## config.mk

```make
export PLATFORM = ihp-sg13g2
export DESIGN_NAME = id_ex_stage_buf
export DESIGN_NICKNAME = d
export VERILOG_FILES = /design/src/rtl/id_ex_stage_buf.sv
export SDC_FILE = /design/constraint.sdc
export NUM_CORES = 1
export LEC_CHECK = 0
export BUFFER_PORTS_ARGS = -buffer_cell sg13g2_buf_2
export CORE_ASPECT_RATIO = 1.75
export CORE_MARGIN = 20
export CORE_UTILIZATION = 30
export DETAILED_ROUTE_END_ITERATION = 6
export HOLD_SLACK_MARGIN = 0.05
export PLACE_DENSITY = 0.6
export SLEW_MARGIN = 40
export SYNTH_ARGS = -nofsm -noshare
export SYNTH_HDL_FRONTEND = slang
export SYNTH_SLANG_ARGS = --single-unit
```

## constraint.sdc

```tcl
create_clock -name clk -period 3.5 [get_ports clk]
set_clock_uncertainty 0.15 [all_clocks]
set_input_delay 0.525 -clock clk [delete_from_list [all_inputs] [get_ports clk]]
set_output_delay 0.525 -clock clk [all_outputs]
set_load 0.01 [all_outputs]
```

## src/rtl/id_ex_stage_buf.sv

```systemverilog
// id_ex_stage_buf: ID/EX pipeline stage with valid/ready, two-entry skid buffer, flush and writeback bypass
module id_ex_stage_buf #(
  parameter int DATA_W  = 8,
  parameter int REG_AW  = 3,
  parameter int CTRL_W  = 4,
  parameter int X0_ZERO = 1
) (
  input  logic              clk,
  input  logic              rst,
  input  logic              in_valid,
  output logic              in_ready,
  input  logic              regwrite_in,
  input  logic [CTRL_W-1:0] ctrl_in,
  input  logic [DATA_W-1:0] data1_in,
  input  logic [DATA_W-1:0] data2_in,
  input  logic [REG_AW-1:0] rd_in,
  input  logic [REG_AW-1:0] rs1_in,
  input  logic [REG_AW-1:0] rs2_in,
  input  logic              flush,
  input  logic              wb_en,
  input  logic [REG_AW-1:0] wb_rd,
  input  logic [DATA_W-1:0] wb_data,
  output logic              out_valid,
  input  logic              out_ready,
  output logic              regwrite_out,
  output logic [CTRL_W-1:0] ctrl_out,
  output logic [DATA_W-1:0] data1_out,
  output logic [DATA_W-1:0] data2_out,
  output logic [REG_AW-1:0] rd_out,
  output logic [REG_AW-1:0] rs1_out,
  output logic [REG_AW-1:0] rs2_out
);
  typedef struct packed {
    logic              v;
    logic              rw;
    logic [CTRL_W-1:0] ctrl;
    logic [DATA_W-1:0] d1;
    logic [DATA_W-1:0] d2;
    logic [REG_AW-1:0] rd;
    logic [REG_AW-1:0] rs1;
    logic [REG_AW-1:0] rs2;
  } ent_t;
  ent_t m, s, m_n, s_n, in_e;
  logic accept, drain;
  function automatic logic match(input logic [REG_AW-1:0] x);
    return wb_en && (wb_rd == x) && !((X0_ZERO != 0) && (x == '0));
  endfunction
  function automatic ent_t byp(input ent_t e);
    ent_t r;
    r = e;
    r.d1 = (e.v && match(e.rs1)) ? wb_data : e.d1;
    r.d2 = (e.v && match(e.rs2)) ? wb_data : e.d2;
    return r;
  endfunction
  always_comb begin
    accept = in_valid & in_ready;
    drain = m.v & out_ready;
    in_e.v = 1'b1;
    in_e.rw = regwrite_in;
    in_e.ctrl = ctrl_in;
    in_e.d1 = match(rs1_in) ? wb_data : data1_in;
    in_e.d2 = match(rs2_in) ? wb_data : data2_in;
    in_e.rd = rd_in;
    in_e.rs1 = rs1_in;
    in_e.rs2 = rs2_in;
    m_n = m;
    s_n = s;
    if (flush) begin
      m_n = '0;
      s_n = '0;
    end else if (!m.v || drain) begin
      // in_ready is low whenever SKID is full, so SKID->MAIN never races an accept
      m_n = s.v ? byp(s) : (accept ? in_e : '0);
      s_n = '0;
    end else begin
      m_n = byp(m);
      s_n = accept ? in_e : byp(s);
    end
  end
  always_ff @(posedge clk or negedge rst)
    if (!rst) begin
      m <= '0;
      s <= '0;
    end else begin
      m <= m_n;
      s <= s_n;
    end
  assign in_ready = ~s.v;
  assign out_valid = m.v;
  assign regwrite_out = m.rw;
  assign ctrl_out = m.ctrl;
  assign data1_out = m.d1;
  assign data2_out = m.d2;
  assign rd_out = m.rd;
  assign rs1_out = m.rs1;
  assign rs2_out = m.rs2;
endmodule

```

==> out/results.ini, run 1 <==
[timing]
hold_viol_final = 0
final.min_clock_period_ps = 1895
worstMarginPinSlew_ps = 640.2
rsz0062_at_grt = false
period_share_pct = 54.13
whs_ps = 148.7
slew_viol_final = 0
drv_fanout = 1
max_freq_mhz = 527.8
maxSlewHeadroom_pct = 74.47
setup_viol = 0
tns_ps = 0

[final_layout]
fillCellCount = 1352
drive_gt1_share_pct = 20.24
multi_input_area_mm2 = 0.003030
n_antenna_cell = 0
final_cell_mix = buf_2, dfrbpq_1, nand2_1
area_delta_synth_final_pct = 22.68
layout.nets = 546
final_common_cell = buf_2
regArea_mm2 = 0.003037

[placed_design]
portBuffers = 78
dp_hpwl_um = 12670
gp_congestion = 0.4982

[drt]
wl_per_cell_um = 32.42
dr_wl_metal3_um = 6942
drtIter0Drc = 184
finalWirelength_um = 16180
dr_wl_metal4_um = 210
drtAntennaViolNets = 0
dr.pass1.iters = 4
drc_errors = 0
viasPerCell = 6.483
routedLengthmetal2_um = 9026
num_vias = 3235

[synth]
synth_top_cell_area_share_pct = 47.05
synth.area.top_cells = dfrbpq_1, mux2_1, nand2_1, a221oi_1, a21oi_1
postSynthAreaPerCell_um2 = 16.51
yosysTopAreaCell = dfrbpq_1
yosysWarnings = 1
syn-cell-area_mm2 = 0.006456
yosysSeqAreaShare_pct = 47.05
ys_ff_latch = 62
yosysUniqueCellTypes = 30
netlist_instances = 391
synthesis.nets = 438

[die]
core-area_mm2 = 0.02087
die_w_um = 150.9
num_io_pins = 79
num_tap_cells = 0
num_rows = 50
die_area_mm2 = 0.03532
die_y_um = 234.1
start_util_pct = 30.94

[global_route]
overflow = 0
antenna_found_initial = 0
grt_max_degree = 17
grt_pass1_vias = 3334
grt_usage_pct = 6.436
grt_pass1_wl_um = 24340

[clock_tree]
clk_latency_ps = 290
postCtsSetupRepairBufs = 0
cts_sinks = 62
cts_hold_buffers = 0
cts_root_buf = buf_8
cts-buffers-inserted = 17
post_cts_resized = 0
htree_levels = 4
cts.reportedPaths.clkPinSlew_ps = 30
cts_tree = built
clockBufferDepth = 2

[critical_path]
crit_top_cell = buf_1
slowest_stage = buf_1
worstPathArrival_ps = 1890
end_kind = flop
cp.required_ps = 3490
crit_path_cell_trace = buf_2 -> buf_1 -> xor2_1 -> nor4_1 -> nand2b_1 -> buf_1 -> nand2_1 -> o21ai_1 -> a221oi_1
cpPeakStageDelay_ps = 230
criticalPathCategory = primary input to flop
cp_max_fo = 8
worstSetupStartpointType = primary input

[power]
p_seq_share_pct = 47.3
switchingPower_mw = 0.3687
p_leak_nw = 849.4
p_int_mw = 1.742
pwr-share-clk_pct = 44.9
peakVddDrop_uv = 1588
comb_power_share_pct = 7.8
finalPower_mw = 2.111
p_sw_share_pct = 17.46
p_per_area_mw_per_mm2 = 266.6

[run]
drv_cap = 0

[hold_path]
hp-class = flop to flop

[status]
status = complete, but fails checks
violations = max-fanout violations

## kinds of logic (layout without fill, tap and decap cells)
group                     after synthesis  count (layout)  share of synthesized area (%)
AOI/OAI and AO/OA                      94              94                          15.73
xor gates and xnor gates               11              11                          2.474
buffers and inverters                  46             154                          6.015
DFF                                    62              62                          47.05
muxes                                  39              39                          10.96
and+or+nand+nor                       139             139                          17.76
## sequential cells by signal, summed over array words and instances (netlist names)
signal	count
out_valid	1
regwrite_out	1
rs2_out	3
rs1_out	3
s	31
data1_out	8
data2_out	8
ctrl_out	4
rd_out	3
## layer usage
metal / vias to the layer above / global-route usage [%] / share of wire, %
Metal1: 1651 / - / -
Metal2: 1525 / 16.84 / 56
Metal3: 59 / 9.553 / 43
Metal4: 0 / 0.05094 / 1.3
Metal5: - / 0 / 0
## synth_stat cells
master    count
or2_1         1
nand2b_1     14
nand3_1       1
or2_2         1
or4_1         1
xor2_1        7
a21oi_1      35
nor3_1       25
a21oi_2       3
o21ai_1      19
nor4_1        1
mux2_1       39
xnor2_1       4
nor2_1       36
nor3_2        1
dfrbpq_1     62
nand2_1      47
and3_1        1
inv_1        16
a221oi_1     22
buf_1        23
buf_8         2
and2_1        3
nor4_2        1
buf_4         1
buf_16        1
nor2b_1       4
buf_2         3
nand4_1       2
a22oi_1      15
## path summary, 6_finish.rpt
kind / start / endpoint / slack (ps) / cells past startpoint
max in group asynchronous: rst / rd_out[1]$_DFFE_PN0P_ / 2060 / 4
setup reg to reg: s[30]$_DFFE_PN0P_ / data2_out[2]$_DFFE_PN0P_ / 1630 / 8
hold / removal: s[8]$_DFFE_PN0P_ / s[8]$_DFFE_PN0P_ / 150 / 2
min in group asynchronous: rst / s[9]$_DFF_PN0_ / 300 / 1
hold reg to reg: s[8]$_DFFE_PN0P_ / s[8]$_DFFE_PN0P_ / 150 / 2
setup / recovery: wb_rd[1] / data2_out[2]$_DFFE_PN0P_ / 1610 / 9
## metrics by stage
step	setup slack (ps)	instance area [um^2]	utilization [%]	cells
3_3_place_gp	1365	7160	34.31	480
6_report	1605	7920	37.96	499
3_5_place_dp	1323	7160	34.31	480
4_1_cts	1638	7920	37.96	499
5_1_grt	1425	7920	37.96	499
2_1_floorplan	1832	6456	-	391
## power by group through the flow
stage	Sequential (mW)	Combinational, mW	Clock (mW)
6_report	0.999	0.164	0.948
5_1_grt	1.00	0.182	0.996
4_1_cts	0.999	0.166	0.963
3_5_place_dp	1.01	0.165	0
3_3_place_gp	1.01	0.163	0
2_1_floorplan	1.01	0.0854	0
## cell type report
type	instances	share of cell area, %
Sequential cell	62	38.35
Clock buffer	17	9.462
Timing Repair Buffer	119	12.69
Inverter	16	1.100
Multi-Input combinational cell	283	38.26
Clock inverter	2	0.1375
## critical path, delay by kind of cell
family / cells / cell delay [ps]
XOR/XNOR: 1 / 140
AO/OA/AOI/OAI: 2 / 220
buffers and inverters: 3 / 450
AND/OR/NAND/NOR: 3 / 560
Power figures use the tool's default switching activity.
==> inputs of run 2 (changes only) <==
==> constraint.sdc (replaced) <==
create_clock -name clk -period 1.89 [get_ports clk]
set_clock_uncertainty 0.15 [all_clocks]
set_input_delay 0.2835 -clock clk [delete_from_list [all_inputs] [get_ports clk]]
set_output_delay 0.2835 -clock clk [all_outputs]
set_load 0.01 [all_outputs]
==> run 2 against run 1 <==
The run still ends with max-fanout violations unresolved. Combinational power increased by 97%. Sequential share of layout area fell by 1.4 points. Wire length decreased by 1.6%. Critical path type unchanged. Highest routed layer is now Metal5.
==> out/results.ini, run 2 (synthesis gave the netlist of run 1 again) <==
[global_route]
grt_max_degree = 17  ; unchanged
grt.metal3_usage_pct = 9.502  ; -0.051 points
grt_pass1_wl_um = 24130  ; -0.86%
antenna_found_initial = 0  ; unchanged
metal2_usage_pct = 16.31  ; -0.52 points
top_usage_layer = Metal2
use_metal4_pct = 0  ; -0.051 points
overflow = 0  ; unchanged
grt_usage_pct = 6.293  ; -0.14 points
grt_pass1_vias = 3471  ; +4.1%

[final_layout]
drive_gt1_share_pct = 19.96  ; -0.28 points
fillCellCount = 1324  ; -2.1%
largest_reg_flops = 31  ; unchanged
final_cell_mix = buf_2, dfrbpq_1, nand2_1
area_delta_synth_final_pct = 27.43
n_antenna_cell = 0  ; unchanged
final_common_cell = buf_2
layout.nets = 568  ; +4.0%
stdcell_area_mm2 = 0.008226  ; +3.9%
top_register = s
final_cells = 521  ; +4.4%
fin_util_pct = 39.43  ; +1.5 points

[timing]
rsz0062_at_grt = false
max_freq_mhz = 602.8
fin_ws_ps = 231.1  ; -1374 ps
whs_ps = 78.62  ; -70.09 ps
setup_viol = 0  ; unchanged
hold_viol_final = 0  ; unchanged
final.min_clock_period_ps = 1659
worstMarginPinSlew_ps = 287.3  ; -352.9 ps
slew_viol_final = 0  ; unchanged
period_share_pct = 87.77
tns_ps = 0  ; unchanged
maxSlewHeadroom_pct = 88.54  ; +14 points
drv_fanout = 1  ; unchanged

[power]
p_leak_nw = 839.9  ; -1.1%
peakVddDrop_uv = 6615  ; +320%
finalPower_mw = 3.926  ; +86%
p_per_area_mw_per_mm2 = 477.2  ; +79%

[clock_tree]
cts.reportedPaths.clkPinSlew_ps = 30  ; about the same
cts-buffers-inserted = 17  ; unchanged
cts_tree = built
post_cts_resized = 0  ; unchanged
clockBufferDepth = 2  ; unchanged
cts_root_buf = buf_8
postCtsSetupRepairBufs = 0  ; unchanged
htree_levels = 4  ; unchanged
clk_latency_ps = 290  ; about the same
cts_sinks = 62  ; unchanged

[drt]
num_vias = 3385  ; +4.6%
viasPerCell = 6.497  ; +0.22%
finalWirelength_um = 15920  ; -1.6%
dr.pass1.iters = 6  ; +2
wl_per_cell_um = 30.56  ; -5.7%
drtAntennaViolNets = 0  ; unchanged
drtIter0Drc = 171  ; -7.1%
drc_errors = 0  ; unchanged

[placed_design]
placed_cells = 487  ; +1.5%
place_area_mm2 = 0.007221  ; +0.86%
portBuffers = 78  ; unchanged
post-place-ws_ps = 182.6  ; -1140 ps
gp_congestion = 0.4950  ; -0.64%
dp_hpwl_um = 12550  ; -0.96%

[hold_path]
hp-class = primary input to flop

[die]
num_rows = 50  ; unchanged
num_io_pins = 79  ; unchanged
start_util_pct = 30.94  ; unchanged
die_area_mm2 = 0.03532  ; unchanged
core-area_mm2 = 0.02087  ; unchanged
die_y_um = 234.1  ; unchanged
die_w_um = 150.9  ; unchanged
num_tap_cells = 0  ; unchanged

[critical_path]
worstSetupStartpointType = primary input
worstPathArrival_ps = 1670  ; -220 ps
end_kind = flop
cp.required_ps = 1900  ; -1590 ps
cp_max_fo = 8  ; unchanged
criticalPathCategory = primary input to flop

[status]
violations = max-fanout violations
status = complete, but fails checks

[run]
drv_cap = 0  ; unchanged

-- run 2: changes by cell type in the layout (fill, tap and decap cells not counted), sizes merged --
cell	previous run	this run
dlygate4sd3	0	15
buf	136	143
-- run 2: critical path, stage by stage --
cell	delay, ps
dlygate4sd3_1	360
buf_2	100
xnor2_1	90
nand3_1	130
a21oi_2	270
mux2_1	240
a22oi_1	110
a221oi_1	90
-- run 2: layer usage --
layer / routed length, um / part of all wire, % / up-vias
Metal1: - / - / 1695
Metal4: 777 / 4.9 / 4
Metal3: 6768 / 43 / 96
Metal5: 55 / 0.35 / -
Metal2: 8322 / 52 / 1590
-- run 2: area by class of cell --
| type | count | area, um^2 | area share (%) |
|---|---|---|---|
| clock buffer | 17 | 749.3 | 9.109 |
| clock inverter | 2 | 10.89 | 0.1323 |
| inverter | 16 | 87.09 | 1.059 |
| multi-input combinational | 283 | 3030 | 36.83 |
| sequential | 62 | 3037 | 36.92 |
| timing repair buffer | 141 | 1312 | 15.95 |
-- run 2: timing repair --
action	in CTS	in global routing
hold endpoints to repair	15	0
endpoints found under the setup margin	0	0
hold buffers	15	0
-- run 2: power by group --
| part | internal, mW | switching (mW) | total, mW |
|---|---|---|---|
| clock network | 1.27 | 0.485 | 1.75 |
| registers | 1.83 | 0.0178 | 1.85 |
| logic | 0.145 | 0.178 | 0.323 |
-- run 2: worst paths after layout --
path,start,end,slack (ps),cells after the start
worst min-delay path,in_valid,s[30]$_DFFE_PN0P_,80,3
min in group asynchronous,rst,s[10]$_DFF_PN0_,110,1
worst max-delay path,rs2_in[0],data2_out[7]$_DFFE_PN0P_,230,8
max in group asynchronous,rst,data1_out[3]$_DFFE_PN0P_,1000,3
worst min register to register,s[29]$_DFFE_PN0P_,s[29]$_DFFE_PN0P_,150,2
worst max register to register,s[30]$_DFFE_PN0P_,data2_out[7]$_DFFE_PN0P_,370,6
==> inputs of run 3 (changes only) <==
--- a/config.mk
+++ b/config.mk
@@ -12,6 +12,8 @@
 export DETAILED_ROUTE_END_ITERATION = 6
 export HOLD_SLACK_MARGIN = 0.05
 export PLACE_DENSITY = 0.6
+export REMOVE_ABC_BUFFERS = 1
+export SKIP_LAST_GASP = 1
 export SLEW_MARGIN = 40
 export SYNTH_ARGS = -nofsm -noshare
 export SYNTH_HDL_FRONTEND = slang
==> constraint.sdc (replaced) <==
create_clock -name clk -period 1.8 [get_ports clk]
set_clock_uncertainty 0.15 [all_clocks]
set_input_delay 0.27 -clock clk [delete_from_list [all_inputs] [get_ports clk]]
set_output_delay 0.27 -clock clk [all_outputs]
set_load 0.01 [all_outputs]
==> run 3 against run 2 <==
The flow still finishes with violations (max-fanout violations). Die area did not move. Cell area up 0.93%. Sequential share of layout area is 0.34 points lower. Wire length increased by 1.9%. Utilization is 0.37 points higher. Critical path depth stayed put. Clock power up 5%. Via count grew 0.56%. Non-clock buffer count increased by 8. Largest cell class unchanged.
==> out/results.ini, run 3 (synthesis gave the netlist of run 1 again) <==
[status]
status = complete, but fails checks
violations = max-fanout violations

[die]
num_tap_cells = 0  ; unchanged
core-area_mm2 = 0.02087  ; unchanged
start_util_pct = 30.94  ; unchanged
num_io_pins = 79  ; unchanged
die_w_um = 150.9  ; unchanged
die_area_mm2 = 0.03532  ; unchanged
die_y_um = 234.1  ; unchanged
num_rows = 50  ; unchanged

[placed_design]
placed_cells = 494  ; +1.4%
gp_congestion = 0.4966  ; +0.32%
portBuffers = 78  ; unchanged
dp_hpwl_um = 12980  ; +3.5%

[final_layout]
final_cells = 529  ; +1.5%
largest_reg_flops = 31  ; unchanged
regArea_mm2 = 0.003037  ; unchanged
multi_input_area_mm2 = 0.003030  ; unchanged
n_antenna_cell = 0  ; unchanged
fillCellCount = 1322  ; -0.15%
final_common_cell = buf_2
layout.nets = 576  ; +1.4%
final_cell_mix = buf_2, dfrbpq_1, buf_1
drive_gt1_share_pct = 19.66  ; -0.30 points
top_register = s
area_delta_synth_final_pct = 28.61

[critical_path]
end_kind = flop
cp_max_fo = 8  ; unchanged
cp.required_ps = 1790  ; -110 ps
r2r_cells = 5  ; -1
critPathCapture = data2_out[3]$_DFFE_PN0P_
criticalPathCategory = primary input to flop
r2r_setup_slack_ps = 220  ; -150 ps
worstPathArrival_ps = 1660  ; about the same
r2r-end = data2_out[7]$_DFFE_PN0P_
r2r-start = out_valid$_DFFE_PN0P_
setup.worst_path.start = rs2_in[0]
worstSetupStartpointType = primary input

[drt]
dr_wl_metal4_um = 547  ; -30%
routedLengthmetal2_um = 9092  ; +9.3%
num_vias = 3404  ; +0.56%
viasPerCell = 6.435  ; -0.96%
dr.pass1.iters = 4  ; -2
drtIter0Drc = 186  ; +8.8%
finalWirelength_um = 16230  ; +1.9%
drtAntennaViolNets = 0  ; unchanged
wl_per_cell_um = 30.68  ; +0.38%
drc_errors = 0  ; unchanged
dr_wl_metal3_um = 6589  ; -2.6%

[timing]
worstMarginPinSlew_ps = 712.6  ; +425.3 ps
maxSlewHeadroom_pct = 71.58  ; -17 points
max_freq_mhz = 600.6
slew_viol_final = 0  ; unchanged
whs_ps = 76.17  ; -2.453 ps
drv_fanout = 1  ; unchanged
setup_viol = 0  ; unchanged
hold_viol_final = 0  ; unchanged
rsz0062_at_grt = false
final.min_clock_period_ps = 1665
period_share_pct = 92.49

[clock_tree]
cts_sinks = 62  ; unchanged
cts.reportedPaths.clkPinSlew_ps = 30  ; about the same
htree_levels = 4  ; unchanged
clk_latency_ps = 290  ; about the same
clockBufferDepth = 2  ; unchanged
postCtsSetupRepairBufs = 0  ; unchanged
cts-buffers-inserted = 17  ; unchanged
cts_root_buf = buf_8
cts_tree = built

[global_route]
grt_max_degree = 17  ; unchanged
grt_pass1_vias = 3481  ; +0.29%
antenna_found_initial = 0  ; unchanged
grt_usage_pct = 6.436  ; +0.14 points
grt_pass1_wl_um = 24820  ; +2.9%
overflow = 0  ; unchanged

[power]
peakVddDrop_uv = 6899  ; +4.3%
p_per_area_mw_per_mm2 = 496.0  ; +3.9%
p_leak_nw = 834.5  ; -0.65%

[run]
drv_cap = 0  ; unchanged

[hold_path]
hp-class = primary input to asynchronous set/reset pin

run 3: changes by cell type in the layout (fill, tap and decap cells not counted):
cell,previous run,this run
buf_1,45,52
buf_4,1,0
buf_8,1,2
dlygate4sd3_1,15,16
run 3: what timing repair did:
action | in CTS | in global routing
endpoints found under the hold margin | 16 | 0
hold buffers | 16 | 0
resized for setup | 0 | 0
run 3: area by class of cell:
class	count	share of cell area (%)
Clock buffer	17	9.025
Sequential cell	62	36.58
Clock inverter	2	0.1311
Inverter	16	1.049
Multi-Input combinational cell	283	36.49
Timing Repair Buffer	149	16.72
run 3: through the flow:
step	util, %	area [um^2]	setup TNS [ps]	total power, mW	setup slack [ps]
after global routing	39.79	8303	0	4.257	51.35
final	39.79	8303	0	4.118	135.1
after global placement	34.90	7281	0	2.281	155.1
after CTS	39.79	8303	0	4.151	143.6
after detailed placement	34.90	7281	0	2.287	109.2
after floorplan	-	6154	-6038	2.107	-428.1
run 3: how the worst min path moves through the flow:
stage | from | to | slack [ps] | cells past startpoint
6_report | rst | data2_out[5]$_DFFE_PN0P_ | 80 | 1
3_3_place_gp | s[28]$_DFFE_PN0P_ | s[28]$_DFFE_PN0P_ | 140 | 2
3_5_place_dp | s[28]$_DFFE_PN0P_ | s[28]$_DFFE_PN0P_ | 140 | 2
2_1_floorplan | s[25]$_DFFE_PN0P_ | s[25]$_DFFE_PN0P_ | 130 | 2
5_1_grt | rst | s[11]$_DFF_PN0_ | 60 | 1
4_1_cts | rst | data2_out[5]$_DFFE_PN0P_ | 70 | 1
run 3: power by group:
part,internal (mW),switching [mW]
clock,1.33,0.496
sequential,1.92,0.0189
combinational,0.157,0.192
total,3.41,0.707
run 3: critical path, cell delays in order:
cell and delay (ps):
dlygate4sd3_1 360, buf_2 100, xnor2_1 100, nand3_1 120, a21oi_2 280, mux2_1 200
a22oi_1 90, a221oi_1 150
run 3: per-layer routing:
metal | vias up | global-route usage (%) | part of all wire, %
Metal5 | - | 0 | 0
Metal4 | 0 | 0 | 3.4
Metal3 | 83 | 9.104 | 41
Metal2 | 1601 | 17.45 | 56
Metal1 | 1720 | - | -
